--- src/rtl/wsi_unpack.sv ---
// WSI width-down adapter: buffers IN_W words in a small FIFO and issues each one
// as LANES left-justified SAMP_W samples, one per OUT_W output word.
module wsi_unpack #(
  parameter int unsigned IN_W      = 32,
  parameter int unsigned SAMP_W    = 16,
  parameter int unsigned OUT_W     = 18,
  parameter int unsigned DEPTH     = 4,
  parameter bit          LSB_FIRST = 1'b1
) (
  input  logic              ctl_Clk,
  input  logic              ctl_MReset_n,
  input  logic [2:0]        in_MCmd,
  input  logic              in_MReqLast,
  input  logic              in_MBurstPrecise,
  input  logic [11:0]       in_MBurstLength,
  input  logic [IN_W-1:0]   in_MData,
  input  logic              in_MReqInfo,
  output logic              in_SThreadBusy,
  output logic [2:0]        out_MCmd,
  output logic              out_MReqLast,
  output logic              out_MBurstPrecise,
  output logic [11:0]       out_MBurstLength,
  output logic [OUT_W-1:0]  out_MData,
  output logic              out_MReqInfo,
  input  logic              out_SThreadBusy,
  input  logic              clr,
  output logic              overflow
);

  localparam int unsigned LANES = IN_W / SAMP_W;
  localparam int unsigned LW    = (LANES > 1) ? $clog2(LANES) : 1;
  localparam int unsigned AW    = (DEPTH > 1) ? $clog2(DEPTH) : 1;
  localparam int unsigned CW    = AW + 1;
  localparam logic [2:0]  CMD_IDLE  = 3'b000;
  localparam logic [2:0]  CMD_WRITE = 3'b001;

  typedef enum logic {S_IDLE = 1'b0, S_ACTIVE = 1'b1} state_t;

  state_t              r_state;
  state_t              w_state_nxt;

  logic [IN_W-1:0]     r_mem_data [DEPTH];
  logic                r_mem_last [DEPTH];
  logic                r_mem_prec [DEPTH];
  logic [11:0]         r_mem_len  [DEPTH];
  logic                r_mem_info [DEPTH];

  logic [AW-1:0]       r_wr_ptr;
  logic [AW-1:0]       r_rd_ptr;
  logic [CW-1:0]       r_count;
  logic [LW-1:0]       r_lane;
  logic                r_busy;
  logic                r_ovf;

  logic [2:0]          r_out_cmd;
  logic                r_out_last;
  logic                r_out_prec;
  logic [11:0]         r_out_len;
  logic [OUT_W-1:0]    r_out_data;
  logic                r_out_info;

  logic                w_wr;
  logic                w_full;
  logic                w_issue;
  logic                w_lane_end;
  logic                w_pop;
  logic                w_push;
  logic                w_ovf;
  logic [CW-1:0]       w_count_nxt;
  logic [LW-1:0]       w_sel;
  logic [SAMP_W-1:0]   w_sample;
  logic [31:0]         w_prod;
  logic                w_prec;

  assign w_wr   = (in_MCmd == CMD_WRITE);
  assign w_full = (r_count == CW'(DEPTH));

  // State register
  always_ff @(posedge ctl_Clk or negedge ctl_MReset_n) begin
    if (!ctl_MReset_n) r_state <= S_IDLE;
    else               r_state <= w_state_nxt;
  end

  // Next state, issue/pop/push decisions; a pop frees the slot a same-cycle push needs
  always_comb begin
    w_state_nxt = r_state;
    w_issue     = 1'b0;
    w_lane_end  = (r_lane == LW'(LANES - 1));
    case (r_state)
      S_IDLE:   w_issue = 1'b0;
      S_ACTIVE: w_issue = !out_SThreadBusy && (r_count != '0);
      default:  w_issue = 1'b0;
    endcase
    w_pop       = w_issue && w_lane_end;
    w_push      = w_wr && (!w_full || w_pop);
    w_ovf       = w_wr && w_full && !w_pop;
    w_count_nxt = r_count + CW'(w_push) - CW'(w_pop);
    case (r_state)
      S_IDLE:   if (r_count != '0) w_state_nxt = S_ACTIVE;
      S_ACTIVE: if (w_count_nxt == '0) w_state_nxt = S_IDLE;
      default:  w_state_nxt = S_IDLE;
    endcase
  end

  // Lane select and output-length arithmetic for the head word
  always_comb begin
    w_sel    = LSB_FIRST ? r_lane : (LW'(LANES - 1) - r_lane);
    w_sample = '0;
    for (int i = 0; i < int'(LANES); i++) begin
      if (w_sel == LW'(i)) w_sample = r_mem_data[r_rd_ptr][i*SAMP_W +: SAMP_W];
    end
    w_prod = 32'(r_mem_len[r_rd_ptr]) * 32'(LANES);
    w_prec = r_mem_prec[r_rd_ptr] && (w_prod <= 32'd4095);
  end

  always_ff @(posedge ctl_Clk) begin
    if (w_push) begin
      r_mem_data[r_wr_ptr] <= in_MData;
      r_mem_last[r_wr_ptr] <= in_MReqLast;
      r_mem_prec[r_wr_ptr] <= in_MBurstPrecise;
      r_mem_len[r_wr_ptr]  <= in_MBurstLength;
      r_mem_info[r_wr_ptr] <= in_MReqInfo;
    end
  end

  always_ff @(posedge ctl_Clk or negedge ctl_MReset_n) begin
    if (!ctl_MReset_n) begin
      r_wr_ptr   <= '0;
      r_rd_ptr   <= '0;
      r_count    <= '0;
      r_lane     <= '0;
      r_busy     <= 1'b0;
      r_ovf      <= 1'b0;
      r_out_cmd  <= CMD_IDLE;
      r_out_last <= 1'b0;
      r_out_prec <= 1'b0;
      r_out_len  <= '0;
      r_out_data <= '0;
      r_out_info <= 1'b0;
    end else begin
      if (w_push) r_wr_ptr <= r_wr_ptr + AW'(1);
      if (w_pop)  r_rd_ptr <= r_rd_ptr + AW'(1);
      r_count <= w_count_nxt;
      if (w_issue) r_lane <= w_lane_end ? '0 : r_lane + LW'(1);
      // One slot stays free to absorb the write already in flight when busy rises
      r_busy <= (w_count_nxt >= CW'(DEPTH - 1));
      if (w_ovf)    r_ovf <= 1'b1;
      else if (clr) r_ovf <= 1'b0;
      r_out_cmd  <= w_issue ? CMD_WRITE : CMD_IDLE;
      r_out_last <= w_issue && w_lane_end && r_mem_last[r_rd_ptr];
      r_out_prec <= w_issue && w_prec;
      r_out_len  <= (w_issue && w_prec) ? w_prod[11:0] : '0;
      r_out_data <= w_issue ? (OUT_W'(w_sample) << (OUT_W - SAMP_W)) : '0;
      r_out_info <= w_issue && r_mem_info[r_rd_ptr];
    end
  end

  assign in_SThreadBusy    = r_busy;
  assign overflow          = r_ovf;
  assign out_MCmd          = r_out_cmd;
  assign out_MReqLast      = r_out_last;
  assign out_MBurstPrecise = r_out_prec;
  assign out_MBurstLength  = r_out_len;
  assign out_MData         = r_out_data;
  assign out_MReqInfo      = r_out_info;

endmodule
--- config.mk ---
export PLATFORM = asap7
export DESIGN_NAME = wsi_unpack
export DESIGN_NICKNAME = d
export VERILOG_FILES = /design/src/rtl/wsi_unpack.sv
export SDC_FILE = /design/constraint.sdc
export NUM_CORES = 1
export LEC_CHECK = 0
export ABC_AREA = 0
export BUFFER_PORTS_ARGS = -buffer_cell BUFx4_ASAP7_75t_R
export CAP_MARGIN = 10
export CELL_PAD_IN_SITES_DETAIL_PLACEMENT = 0
export CELL_PAD_IN_SITES_GLOBAL_PLACEMENT = 1
export CORE_MARGIN = 1.2
export CORE_UTILIZATION = 43
export CORNER = WC
export DETAILED_ROUTE_END_ITERATION = 6
export PLACE_DENSITY = 0.89
export SLEW_MARGIN = 20
export SYNTH_ARGS = -nofsm -noshare
export SYNTH_HDL_FRONTEND = slang
export SYNTH_SLANG_ARGS = --single-unit
--- constraint.sdc ---
# times in ps, capacitances in fF
create_clock -name ctl_Clk -period 590 [get_ports ctl_Clk]
set_input_delay 29.5 -clock ctl_Clk [delete_from_list [all_inputs] [get_ports ctl_Clk]]
set_output_delay 29.5 -clock ctl_Clk [all_outputs]
set_load 3 [all_outputs]
* Yosys cells after proc, flatten, opt, wreduce, memory -nomap -nowiden
Memory sizes are Yosys's and may differ from the RTL's.
Index checks and enable logic that the tools add are counted.
Widths: inputs -> output; s select.
** Word-level totals
- Register bits after elaboration :: 45
- Memory bits (writable) :: 188
- Output and inout port bits :: 38
- Logic and storage cells :: 57
- Memories :: 5
** Operators by class
- $add $sub $neg :: 5
- Order comparisons :: 2
- Equality and inequality tests :: 2
- Mux-type cells :: 13
- Bitwise gates (word level) :: 1
- Reduce and logical (&&, ||, !) cells :: 16
** Memories
- r_mem_data :: words 4, bits a word 32, read ports 1, clocked after Yosys merged registers in 0, wr ports 1, line 42 : logic [IN_W-1:0] r_mem_data [DEPTH];
- r_mem_len :: words 4, bits a word 12, read ports 1, clocked after Yosys merged registers in 0, wr ports 1, line 45 : logic [11:0] r_mem_len [DEPTH];
- r_mem_info :: words 4, bits a word 1, read ports 1, clocked after Yosys merged registers in 0, wr ports 1, line 46 : logic r_mem_info [DEPTH];
- r_mem_last :: words 4, bits a word 1, read ports 1, clocked after Yosys merged registers in 0, wr ports 1, line 43 : logic r_mem_last [DEPTH];
- r_mem_prec :: words 4, bits a word 1, read ports 1, clocked after Yosys merged registers in 0, wr ports 1, line 44 : logic r_mem_prec [DEPTH];
** Operator list (number)
- $mux 18 :: 1
- $mux 16 :: 1
- $le 13x12->1 const B :: 1
- $mux 12 :: 1
- $logic_and 1x1->1 :: 9
- $mux 1 :: 8
- $add 2x1->2 const B :: 2
- $pmux 1 s2 :: 2
- $add 3x1->3 :: 1
- $eq 3x1->1 const B :: 1
- $eq 3x3->1 const B :: 1
- $ge 3x2->1 const B :: 1
- $logic_not 1->1 :: 3
- $logic_not 3->1 :: 1
- $reduce_bool 3->1 :: 1
- $sub 3x1->3 :: 1
- $reduce_bool 2->1 :: 1
- $add 1x1->1 const B :: 1
- $logic_or 1x1->1 :: 1
- $not 1->1 :: 1

* Logic depth before layout (Yosys ltp)
Gate-level depths: netlist of run 1.
- Word-level depth :: 11
- Mapped depth :: 10

* Least setup slack after synthesis of run 1
No wires, ideal clock.
- Kind :: reg2reg
- Start :: register r_count[1]
- End :: register r_state
- Arrival time :: 567.9 ps
- Required time :: 575.9 ps
- Setup slack :: 8.0 ps
- Cell stages (with the launch flop) :: 11
- Path buffers :: 1
- Period minus slack after synthesis :: 582.0 ps
- Cell sequence :: DFFASRHQNx1 -> BUFx2 -> AND3x1 -> OR2x2 -> AND3x1 -> OA21x2 -> FAx1 -> XOR2x2 -> XNOR2x2 -> OR3x1 -> OA33x2
** Between the ends
- Word-level cells in the longest chain between the ends :: 11
** RTL lines
- start, declared :: line 50 : logic [CW-1:0] r_count;
- start signal, assigned :: line 143 : r_count <= w_count_nxt;
- $reduce_bool 3->1 :: line 91 : S_ACTIVE: w_issue = !out_SThreadBusy && (r_count != '0);
- $logic_and 1x1->1 :: line 91
- $pmux 1 s2 :: line 89 : case (r_state)
- $logic_and 1x1->1 :: line 94 : w_pop = w_issue && w_lane_end;
- $logic_or 1x1->1 :: line 95 : w_push = w_wr && (!w_full || w_pop);
- $logic_and 1x1->1 :: line 95
- $add 3x1->3 :: line 97 : w_count_nxt = r_count + CW'(w_push) - CW'(w_pop);
- $sub 3x1->3 (*) :: line 97
- net w_count_nxt[2] :: line 69 : logic [CW-1:0] w_count_nxt;
- $logic_not 3->1 (*) :: line 100 : S_ACTIVE: if (w_count_nxt == '0) w_state_nxt = S_IDLE;
- $mux 1 (*) :: line 100
- $pmux 1 s2 (*) :: line 98 : case (r_state)
- net w_state_nxt :: line 40 : state_t w_state_nxt;
- end signal, assigned :: line 81 : else r_state <= w_state_nxt;
- end, declared :: line 39 : state_t r_state;
The timed path passes the listed nets; every way through them passes the cells marked *.
A chain may end at the register's enable or synchronous reset.

* Final worst setup path of run 1
- Start :: register r_lane
- End :: register r_state
** Between the ends
- Word-level cells in the longest chain between the ends :: 8
** RTL lines
- start, declared :: line 51 : logic [LW-1:0] r_lane;
- start signal, assigned :: line 144 : if (w_issue) r_lane <= w_lane_end ? '0 : r_lane + LW'(1);
- $logic_and 1x1->1 (*) :: line 94
- $logic_or 1x1->1 :: line 95
- $logic_and 1x1->1 :: line 95
- $add 3x1->3 :: line 97
- $sub 3x1->3 (*) :: line 97
- net w_count_nxt[2] :: line 69
- $logic_not 3->1 (*) :: line 100
- $mux 1 (*) :: line 100
- $pmux 1 s2 (*) :: line 98
- net w_state_nxt :: line 40
Marked as above.

==> out/qor.csv, run 1 <==
metric,value,unit
status,finished clean,
DIE AREA,436,µm²
#FFs+latches synth,230,
"Slowest-stage cell, CP",DFFASRHQNx1,
crit-path cells,OR3x1 -> OR2x2 -> NOR2x1 -> OA21x2 -> FAx1 -> XOR2x2 -> XNOR2x2 -> OR3x1 -> OA33x2,
Via density,6.53,
CP top delay family,simple AND/OR/NAND/NOR gates,
compound-cell area share of the yosys netlist,20.6,%
M3 WL,1370,µm
Routed Antenna Nets,0,
worst-margin pin slew,188,ps
Post-Syn Area per Cell,0.131,µm²
share of cells above drive strength 1,40.5,%
core region area,333,µm²
Fin Setup TNS,0,ps
Finished Cell Area,181,µm²
routed vias,10358,
data required time of the critical path,728,ps
yosys synthesis warning count,1,
leak pwr,2040,nW
Adder-Cell Fraction of Synth Area,0.139,%
GRT overflow,0,
Starting Density,44.1,%
CTS Buf Count,29,
clock buffer depth,3,
clock sink total,230,
pre-CTS setup slack,35.7,ps
skew final,11.2,ps
post-synth top area cell,DFFHQNx1,
wire length on M4,249,µm
Final WS setup,35.3,ps
gpl congestion,0.530,
"Clk Latency, worst-skew pair",144,ps
H-tree levels,1,
Area Overhead vs Synth,23.4,%
synthesized instance count,1121,
largest stage delay on the critical path,106,ps
CP Capture Type,flop,
n_diodes,0,
Setup Buffers After CTS,0,
dpl cells,1327,
drt drc,0,
Synth cell types,30,
DR iter-0 viols,212,
Area contributors post-synth,"DFFHQNx1 37%, DFFASRHQNx1 11%, NAND2x1 8.4%",
vias in the first global route,9558,
number of port buffers,86,
Die Y,20.9,µm
Placed Instance Area,157,µm²
WP data arrival,693,ps
first-pass GRT wire length,4640,µm
PwrDens,10800,mW/mm²
Post-Layout Cell Count,1587,
total of max-cap violations,0,
Die Width,20.9,µm
crit share post-route,94.0,%
post-synth top area share,37.3,%
largest family of logic cells by synthesized area,simple AND/OR/NAND/NOR gates,
hpwl dp,1750,µm
overall routing resource usage,7.95,%
drt pass-1 iters,4,
Final Setup Violations,0,
nets,1486,
Bufs and invs on worst path,0,
fmax,1800,MHz
# rows,67,
CP Launch Type,flop,
DR top layer,M5,
total wire length,2890,µm
register area share after synthesis,48.2,%
synth cell count leaders,"188 x DFFHQNx1, 141 x NAND2x1, 139 x INVx1, 136 x AO21x1, 97 x NOR2x1",
relative slew slack,41.3,%
"Hold Vio Cnt, Final",0,
top-count cell post-synth,DFFHQNx1,
# hold bufs at CTS,204,
async set-reset flop share out of synthesis,18.3,%
TritonCTS clock tree,built,
total power,0.00196,W
path type of the worst min-delay path,in2reg,
post-synthesis xor/xnor area fraction,0.765,%
Root Driver,BUFx4,
clk slew on worst S/H paths,24,ps
critical path type,reg2reg,
WL M2,1180,µm
largest net degree at the start of global routing,67,
I/O pin cnt,92,
CP Max Fanout,5,
fillers,1664,
RSZ-0062 raised after global routing,false,
maximum VDD drop,3.99,mV
"Min Clock Period, post-route",555,ps
drt wl/cell,1.82,µm
"Cell Area, Synth",147,µm²
simple-gate share of the synthesized area,21.5,%
fin. max-slew vios,0,
Crit path top cell by count,OR3x1,
"Top FF cell, synth",DFFHQNx1,
## layout by cell type (no fill, tap or decap), types with 38 or more instances in the layout
cell type / n
AO21x1: 136
NOR2x1: 97
DFFASRHQNx1: 42
NAND2x1: 141
OR3x1: 38
OA211x2: 92
TIEHIx1: 42
INVx1: 138
OA21x2: 68
BUFx4: 89
BUFx2: 221
DFFHQNx1: 188
AND2x2: 43
## through the flow
| stage | hold WS (ps) | utilization, % |
|---|---|---|
| 2_1_floorplan | 1.25 | - |
| 6_report | 14.8 | 54.4 |
| 3_3_place_gp | 52.3 | 47.2 |
| 5_1_grt | 4.80 | 54.4 |
| 3_5_place_dp | 52.8 | 47.2 |
| 4_1_cts | 2.09 | 54.3 |
## layout make-up
| class | instances | area, µm² | share of cell area, % |
|---|---|---|---|
| Inverter | 139 | 6.09 | 3.36 |
| Tap cell | 134 | 3.91 | 2.16 |
| Sequential cell | 230 | 70.7 | 39.1 |
| Tie cell | 47 | 2.06 | 1.13 |
| Timing Repair Buffer | 318 | 26.6 | 14.7 |
| Clock inverter | 2 | 0.146 | 0.0805 |
| Clock buffer | 51 | 8.46 | 4.67 |
| Multi-Input combinational cell | 666 | 63.1 | 34.8 |
## registers in the layout, summed over array words and instances (netlist names), 2 cells and up
signal	flops
out_MBurstLength	11
r_mem_last	4
r_rd_ptr	2
r_wr_ptr	2
r_count	3
r_mem_data	128
out_MData	16
r_mem_len	48
r_mem_info	4
r_mem_prec	4
## final timing paths
check,to,depth (start not counted),from,slack (ps)
max reg2reg,r_state,9,r_lane,35
min in group asynchronous,out_MBurstPrecise,6,ctl_MReset_n,16
max in group asynchronous,out_MData[15],6,ctl_MReset_n,525
min,r_mem_data[2][26],5,in_MData[26],15
max,r_state,9,r_lane,35
min reg2reg,r_mem_len[2][11],2,r_mem_len[2][11],97
## report_power, final
part | total [W] | switching, W | leakage [nW] | internal [W]
combinational | 0.000816 | 0.000346 | 1200 | 0.000469
sequential | 0.000795 | 0.000112 | 678 | 0.000681
clock | 0.000346 | 0.000130 | 162 | 0.000216
## tightest hold or removal path, cell delays in order
cell and delay [ps]:
BUFx2 23, BUFx2 26, BUFx4 37, BUFx2 32, AO21x1 31
## cells by family after synthesis
family | Yosys count
other | 2
buffers and inverters | 223
DFF | 230
adders and majority gates | 1
AOI/OAI and AO/OA | 301
and+or+nand+nor | 357
xor gates and xnor gates | 7
## per-layer routing
layer,track usage (%),vias up
M4,1.68,87
M5,1.70,0
M1,-,4210
M2,19.2,5571
M6,0,0
M7,0,-
M3,16.0,490
Power figures use the tool's default switching activity.
==> run 2, diff against run 1 <==
--- a/config.mk
+++ b/config.mk
@@ -14,7 +14,7 @@
 export CORE_UTILIZATION = 43
 export CORNER = WC
 export DETAILED_ROUTE_END_ITERATION = 6
-export PLACE_DENSITY = 0.89
+export PLACE_DENSITY_LB_ADDON = 0.1
 export SLEW_MARGIN = 20
 export SYNTH_ARGS = -nofsm -noshare
 export SYNTH_HDL_FRONTEND = slang
==> run 2 against run 1 <==
  * Setup slack worse by 13 ps
  * Clock power down 14%
  * Final cell count up 0.32%
  * Die area did not move
  * Critical path depth did not move
  * Cell area decreased by 0.56%
  * Via count rose by 0.42%
  * Power fell by 2.5%
  * Combinational power about the same
  * Sequential power hardly changed
  * Critical path type unchanged
  * Largest cell class unchanged
  * Highest routed layer unchanged
==> out/qor.csv, run 2 (synthesized netlist as in run 1, its figures left out) <==
metric,value,unit,change
status,finished clean,,unchanged
critical path type,reg2reg,,unchanged
CTS Buf Count,29,,unchanged
CP Capture Type,flop,,unchanged
Hold Crit Start,out_SThreadBusy,,was in_MData[26]
Area Overhead vs Synth,22.7,%,was 23.4%
"Hold Vio Cnt, Final",0,,unchanged
leak pwr,2020,nW,was 2040 nW
gpl congestion,0.533,,was 0.530
hold depth,5,,unchanged
Via density,6.53,,about the same
DR iter-0 viols,255,,was 212
CP Max Fanout,5,,unchanged
crit-path cells,OR3x1 -> OR2x2 -> NOR2x1 -> OA21x2 -> FAx1 -> XOR2x2 -> XNOR2x2 -> OR3x1 -> OA33x2,,unchanged
Placed Instance Area,158,µm²,was 157 µm²
Fin Setup TNS,0,ps,unchanged
maximum VDD drop,3.01,mV,was 3.99 mV
Finished Cell Area,180,µm²,was 181 µm²
fillers,1888,,"was 1,664"
relative slew slack,40.2,%,was 41.3%
WL M2,1390,µm,was 1180 µm
M3 WL,1380,µm,was 1370 µm
total wire length,3040,µm,was 2890 µm
Largest Register,r_mem_data,,unchanged
vias in the first global route,9527,,"was 9,558"
first-pass GRT wire length,4770,µm,was 4640 µm
H-tree levels,1,,unchanged
routed vias,10401,,"was 10,358"
GRT overflow,0,,unchanged
"Clk Latency, worst-skew pair",148,ps,was 144 ps
number of port buffers,86,,unchanged
Root Driver,BUFx4,,unchanged
clk slew on worst S/H paths,23,ps,was 24 ps
Routed Antenna Nets,0,,unchanged
drt drc,0,,unchanged
Die Width,20.9,µm,unchanged
skew final,12.8,ps,was 11.2 ps
fin. max-slew vios,0,,unchanged
# hold bufs at CTS,204,,unchanged
DIE AREA,436,µm²,unchanged
max FFs per register,128,,unchanged
Starting Density,44.1,%,unchanged
Die Y,20.9,µm,unchanged
n_diodes,0,,unchanged
"commonest non-fill, non-tap cell in the layout",BUFx2,,unchanged
drt pass-1 iters,4,,unchanged
RR Startpoint,r_lane,,unchanged
worst reg2reg path depth,9,,unchanged
final hold slack,8.40,ps,was 14.8 ps
path type of the worst min-delay path,in2reg,,unchanged
Critical R2R Capture,r_state,,unchanged
nets,1491,,"was 1,486"
"Slowest-stage cell, CP",DFFASRHQNx1,,unchanged
most frequent cells in the layout,"233 x BUFx2, 188 x DFFHQNx1, 141 x NAND2x1",,"was 221 x BUFx2, 188 x DFFHQNx1, 141 x NAND2x1"
largest net degree at the start of global routing,58,,was 67
Final Setup Violations,0,,unchanged
total of max-cap violations,0,,unchanged
Setup Buffers After CTS,0,,unchanged
WP data arrival,703,ps,was 693 ps
worst-margin pin slew,191,ps,was 188 ps
clock buffer depth,3,,unchanged
drt wl/cell,1.91,µm,was 1.82 µm
wire length on M4,164,µm,was 249 µm
largest stage delay on the critical path,108,ps,was 106 ps
Crit path top cell by count,OR3x1,,unchanged
hpwl dp,1820,µm,was 1750 µm
crit share post-route,96.3,%,was 94.0%
Reg2Reg Setup Slack,22,ps,was 35 ps
fmax,1760,MHz,was 1800 MHz
overall routing resource usage,8.37,%,was 7.95%
share of cells above drive strength 1,40.7,%,was 40.5%
CP Launch Type,flop,,unchanged
data required time of the critical path,725,ps,was 728 ps
core region area,333,µm²,unchanged
end of the worst hold path,r_lane,,was r_mem_data[2][26]
PwrDens,10600,mW/mm²,"was 10,800 mW/mm²"
# rows,67,,unchanged
RSZ-0062 raised after global routing,false,,unchanged
I/O pin cnt,92,,unchanged
clock sink total,230,,unchanged
"Min Clock Period, post-route",568,ps,was 555 ps
final core occ,54.1,%,was 54.4%
TritonCTS clock tree,built,,unchanged
## run 2: worst max-delay path: cells and delay by family, from the launching register on
kind                     cells  cell delay [ps]
AND/OR/NAND/NOR              4              193
XOR/XNOR                     2              125
flip-flops                   1              108
AO/OA/AOI/OAI                2              102
adder cells (fa/ha/maj)      1               27
## run 2: final cells by class
| class | instances | area [µm²] | area share, % |
|---|---|---|---|
| Tie cell | 47 | 2.06 | 1.14 |
| Sequential cell | 230 | 70.7 | 39.3 |
| Multi-Input combinational cell | 666 | 63.1 | 35.0 |
| Clock inverter | 1 | 0.0729 | 0.0405 |
| Clock buffer | 52 | 7.10 | 3.94 |
| Inverter | 139 | 6.09 | 3.38 |
| Timing Repair Buffer | 323 | 27.0 | 15.0 |
| Tap cell | 134 | 3.91 | 2.17 |
## run 2: worst max path at each step
stage | start | end | slack [ps] | cells after the start
after global routing | r_lane | r_state | 4 | 9
after global placement | r_lane | r_state | 38 | 9
final | r_lane | r_state | 22 | 9
after detailed placement | r_lane | r_state | 29 | 9
after CTS | r_lane | r_state | 23 | 9
after floorplan | r_count[1] | r_state | 8 | 10
## run 2: layer usage
metal  global-route usage (%)  share of wire [%]
M7                          0                  0
M6                          0                  0
M5                       1.96                3.4
M4                       1.50                5.4
M3                       16.2                 45
M2                       21.2                 46
## run 2: through the flow
| step | cells | total power, W | setup slack, ps |
|---|---|---|---|
| 2_1_floorplan | 1166 | 0.00145 | 7.99 |
| 3_3_place_gp | 1335 | 0.00156 | 38.1 |
| 3_5_place_dp | 1335 | 0.00157 | 28.7 |
| 4_1_cts | 1592 | 0.00191 | 22.8 |
| 5_1_grt | 1592 | 0.00198 | 4.11 |
| 6_report | 1592 | 0.00191 | 22.0 |
## run 2: power breakdown
| part | switching (W) | internal, W | leakage (nW) |
|---|---|---|---|
| registers | 0.000110 | 0.000682 | 678 |
| logic | 0.000351 | 0.000466 | 1220 |
| clock network | 0.000127 | 0.000170 | 127 |
==> run 3, diff against run 2 <==
--- a/config.mk
+++ b/config.mk
@@ -5,13 +5,13 @@
 export SDC_FILE = /design/constraint.sdc
 export NUM_CORES = 1
 export LEC_CHECK = 0
-export ABC_AREA = 0
+export ABC_AREA = 1
 export BUFFER_PORTS_ARGS = -buffer_cell BUFx4_ASAP7_75t_R
 export CAP_MARGIN = 10
 export CELL_PAD_IN_SITES_DETAIL_PLACEMENT = 0
 export CELL_PAD_IN_SITES_GLOBAL_PLACEMENT = 1
 export CORE_MARGIN = 1.2
-export CORE_UTILIZATION = 43
+export CORE_UTILIZATION = 44
 export CORNER = WC
 export DETAILED_ROUTE_END_ITERATION = 6
 export PLACE_DENSITY_LB_ADDON = 0.1
==> run 3 against run 2 <==
  * Register-to-register slack better by 12 ps
  * Setup slack better by 12 ps
  * The flow now finishes with violations (slew limit)
  * Cell area is 11% higher
  * Hold slack worse by 2.1 ps
  * Clock power is 7.1% higher
  * Combinational power hardly changed
  * Die area is 10% higher
  * Critical path depth is 3 higher
  * Sequential power is 1% lower
  * Non-clock buffer count is 5 higher
  * Core utilization is 0.30 points lower
==> out/qor.csv, run 3 <==
metric,value,unit,change
yosys synthesis warning count,1,,unchanged
core region area,373,µm²,was 333 µm²
total wire length,3540,µm,was 3040 µm
Die Width,21.9,µm,was 20.9 µm
"Min Clock Period, post-route",556,ps,was 568 ps
"commonest non-fill, non-tap cell in the layout",BUFx2,,unchanged
post-synth top area cell,DFFHQNx1,,unchanged
Via density,6.73,,was 6.53
Largest Register,r_mem_data,,unchanged
most frequent cells in the layout,"232 x BUFx2, 188 x DFFHQNx1, 177 x AO21x1",,"was 233 x BUFx2, 188 x DFFHQNx1, 141 x NAND2x1"
first-pass GRT wire length,5550,µm,was 4770 µm
pre-CTS setup slack,27.8,ps,was 28.7 ps
multi-input logic area,81.4,µm²,was 63.1 µm²
"Cell Area, Synth",168,µm²,was 147 µm²
"Hold Vio Cnt, Final",0,,unchanged
RR Startpoint,r_count[0],,was r_lane
Post-Layout Cell Count,1706,,"was 1,592"
PwrDens,9560,mW/mm²,"was 10,600 mW/mm²"
drt wl/cell,2.08,µm,was 1.91 µm
Synth cell types,28,,was 30
clock buffer depth,3,,unchanged
crit-path cells,NAND2x1 -> OAI21x1 -> NOR2x1 -> NOR3x1 -> OAI21x1 -> INVx1 -> FAx1 -> XOR2x2 -> XOR2x2 -> INVx1 -> AND3x1 -> AOI21x1,,was OR3x1 -> OR2x2 -> NOR2x1 -> OA21x2 -> FAx1 -> XOR2x2 -> XNOR2x2 -> OR3x1 -> OA33x2
critical path type,reg2reg,,unchanged
post-synth top area share,32.7,%,was 37.3%
skew final,12.1,ps,was 12.8 ps
Final WS setup,34.1,ps,was 22.0 ps
top-count cell post-synth,DFFHQNx1,,unchanged
max FFs per register,128,,unchanged
Post-Syn Area per Cell,0.136,µm²,was 0.131 µm²
gpl congestion,0.538,,was 0.533
CP Max Fanout,4,,was 5
clk slew on worst S/H paths,22,ps,was 23 ps
register area share after synthesis,42.2,%,was 48.2%
drt pass-1 iters,4,,unchanged
failing checks,slew limit,,
Root Driver,BUFx4,,unchanged
vias in the first global route,10580,,"was 9,527"
Finished Cell Area,200,µm²,was 180 µm²
Critical R2R Capture,r_state,,unchanged
CP Capture Type,flop,,unchanged
CTS Buf Count,31,,was 29
Area Overhead vs Synth,19.6,%,was 22.7%
fin. max-slew vios,43,,was 0
GRT overflow,0,,unchanged
data required time of the critical path,702,ps,was 725 ps
nets,1597,,"was 1,491"
async set-reset flop share out of synthesis,18.3,%,unchanged
worst setup path endpoint,r_state,,unchanged
#FFs+latches synth,230,,unchanged
Reg2Reg Setup Slack,34,ps,was 22 ps
WP data arrival,667,ps,was 703 ps
Fin Setup TNS,0,ps,unchanged
I/O pin cnt,92,,unchanged
Die Y,21.9,µm,was 20.9 µm
Final Setup Violations,0,,unchanged
number of port buffers,86,,unchanged
Reg area,70.7,µm²,unchanged
Placed Instance Area,177,µm²,was 158 µm²
fillers,2022,,"was 1,888"
routed vias,11484,,"was 10,401"
overall routing resource usage,8.91,%,was 8.37%
worst reg2reg path depth,12,,was 9
# rows,71,,was 67
H-tree levels,1,,unchanged
n_diodes,0,,unchanged
drt drc,0,,unchanged
largest net degree at the start of global routing,61,,was 58
synthesized instance count,1236,,"was 1,121"
leak pwr,2180,nW,was 2020 nW
total of max-cap violations,0,,unchanged
Starting Density,45.0,%,was 44.1%
CP Launch Type,flop,,unchanged
DR iter-0 viols,111,,was 255
worst-margin pin slew,388,ps,was 191 ps
"Slowest-stage cell, CP",DFFASRHQNx1,,unchanged
share of cells above drive strength 1,28.1,%,was 40.7%
"Clk Latency, worst-skew pair",150,ps,was 148 ps
Routed Antenna Nets,0,,unchanged
"Top FF cell, synth",DFFHQNx1,,unchanged
relative slew slack,-21.2,%,was 40.2%
status,finished with violations,,was finished clean
synth cell count leaders,"188 x DFFHQNx1, 177 x AO21x1, 164 x NAND2x1, 144 x INVx1, 144 x OAI21x1",,"was 188 x DFFHQNx1, 141 x NAND2x1, 139 x INVx1, 136 x AO21x1, 97 x NOR2x1"
path type of the worst min-delay path,in2async,,was in2reg
final hold slack,6.29,ps,was 8.40 ps
maximum VDD drop,3.87,mV,was 3.01 mV
hpwl dp,2190,µm,was 1820 µm
dpl cells,1445,,"was 1,335"
RSZ-0062 raised after global routing,false,,unchanged
fmax,1800,MHz,was 1760 MHz
Area contributors post-synth,"DFFHQNx1 33%, OAI21x1 10%, DFFASRHQNx1 9.5%",,"was DFFHQNx1 37%, DFFASRHQNx1 11%, NAND2x1 8.4%"
Critical Path Source,r_count[0],,was r_lane
TritonCTS clock tree,built,,unchanged
clock sink total,230,,unchanged
crit share post-route,94.2,%,was 96.3%
DIE AREA,480,µm²,was 436 µm²
largest stage delay on the critical path,129,ps,was 108 ps
-- run 3: cell types whose count changed after synthesis, moves of 16 or more --
| cell | previous run | this run |
|---|---|---|
| AND2x2 | 43 | 1 |
| AO21x1 | 136 | 177 |
| NAND3x1 | 0 | 96 |
| OR3x1 | 38 | 2 |
| AOI21x1 | 0 | 61 |
| AND3x1 | 22 | 4 |
| NAND2x1 | 141 | 164 |
| NOR2x1 | 97 | 56 |
| BUFx6f | 1 | 17 |
| OA21x2 | 68 | 36 |
| OA211x2 | 92 | 1 |
| OAI21x1 | 1 | 144 |
-- run 3: cell families after synthesis --
group	count (synthesis)	synth area share [%]
compound gates	420	25.9
other cells	2	0.0522
simple gates	330	21.8
buf+inv	245	9.13
xor+xnor	8	0.766
flops	230	42.2
fa+ha+maj	1	0.122
-- run 3: final cells by class --
type                            instances  area share (%)
Clock buffer                           55            3.87
Tie cell                               47            1.03
Sequential cell                       230            35.3
Tap cell                              142            2.07
Inverter                              145            3.24
Timing Repair Buffer                  328            13.9
Multi-Input combinational cell        759            40.6
-- run 3: where the power goes --
part	leakage [nW]	switching, W	internal, W
logic	1380	0.000457	0.000359
registers	663	0.000107	0.000674
clock network	139	0.000130	0.000188
total	2180	0.000694	0.00122
-- run 3: worst min path at each step --
stage | startpoint | to | slack, ps | cells after the start
global route | ctl_MReset_n | out_MBurstLength[1] | 2 | 6
floorplan | ctl_MReset_n | in_SThreadBusy | 1 | 0
global placement | clr | overflow | 52 | 2
CTS | ctl_MReset_n | out_MBurstLength[1] | 7 | 6
detailed placement | clr | overflow | 53 | 2
finish | ctl_MReset_n | out_MBurstLength[1] | 6 | 6
-- run 3: what timing repair did --
item / CTS / global route
setup buffers: 0 / 2
setup endpoints to repair: 0 / 1
hold buffers: 202 / 0
hold endpoints to repair: 233 / 0
-- run 3: stage by stage --
step | util, % | total power (W)
2_1_floorplan | - | 0.00147
3_3_place_gp | 47.5 | 0.00158
3_5_place_dp | 47.5 | 0.00159
4_1_cts | 53.6 | 0.00192
5_1_grt | 53.8 | 0.00199
6_report | 53.8 | 0.00192
-- run 3: per-layer routing --
| layer | global-route usage [%] | up-vias | routed length, µm |
|---|---|---|---|
| M1 | - | 4569 | - |
| M2 | 21.7 | 6410 | 1540 |
| M3 | 18.1 | 413 | 1700 |
| M4 | 1.55 | 92 | 216 |
| M5 | 1.86 | 0 | 87 |
| M6 | 0 | 0 | 0 |
| M7 | 0 | - | 0 |
-- run 3: worst max-delay path: cells and delay by family, from the launching register on --
kind | cells | cell delay, ps
and+or+nand+nor | 4 | 134
DFF | 1 | 129
xor gates and xnor gates | 2 | 101
AOI/OAI and AO/OA | 3 | 73
buffers and inverters | 2 | 43
adders and majority gates | 1 | 38
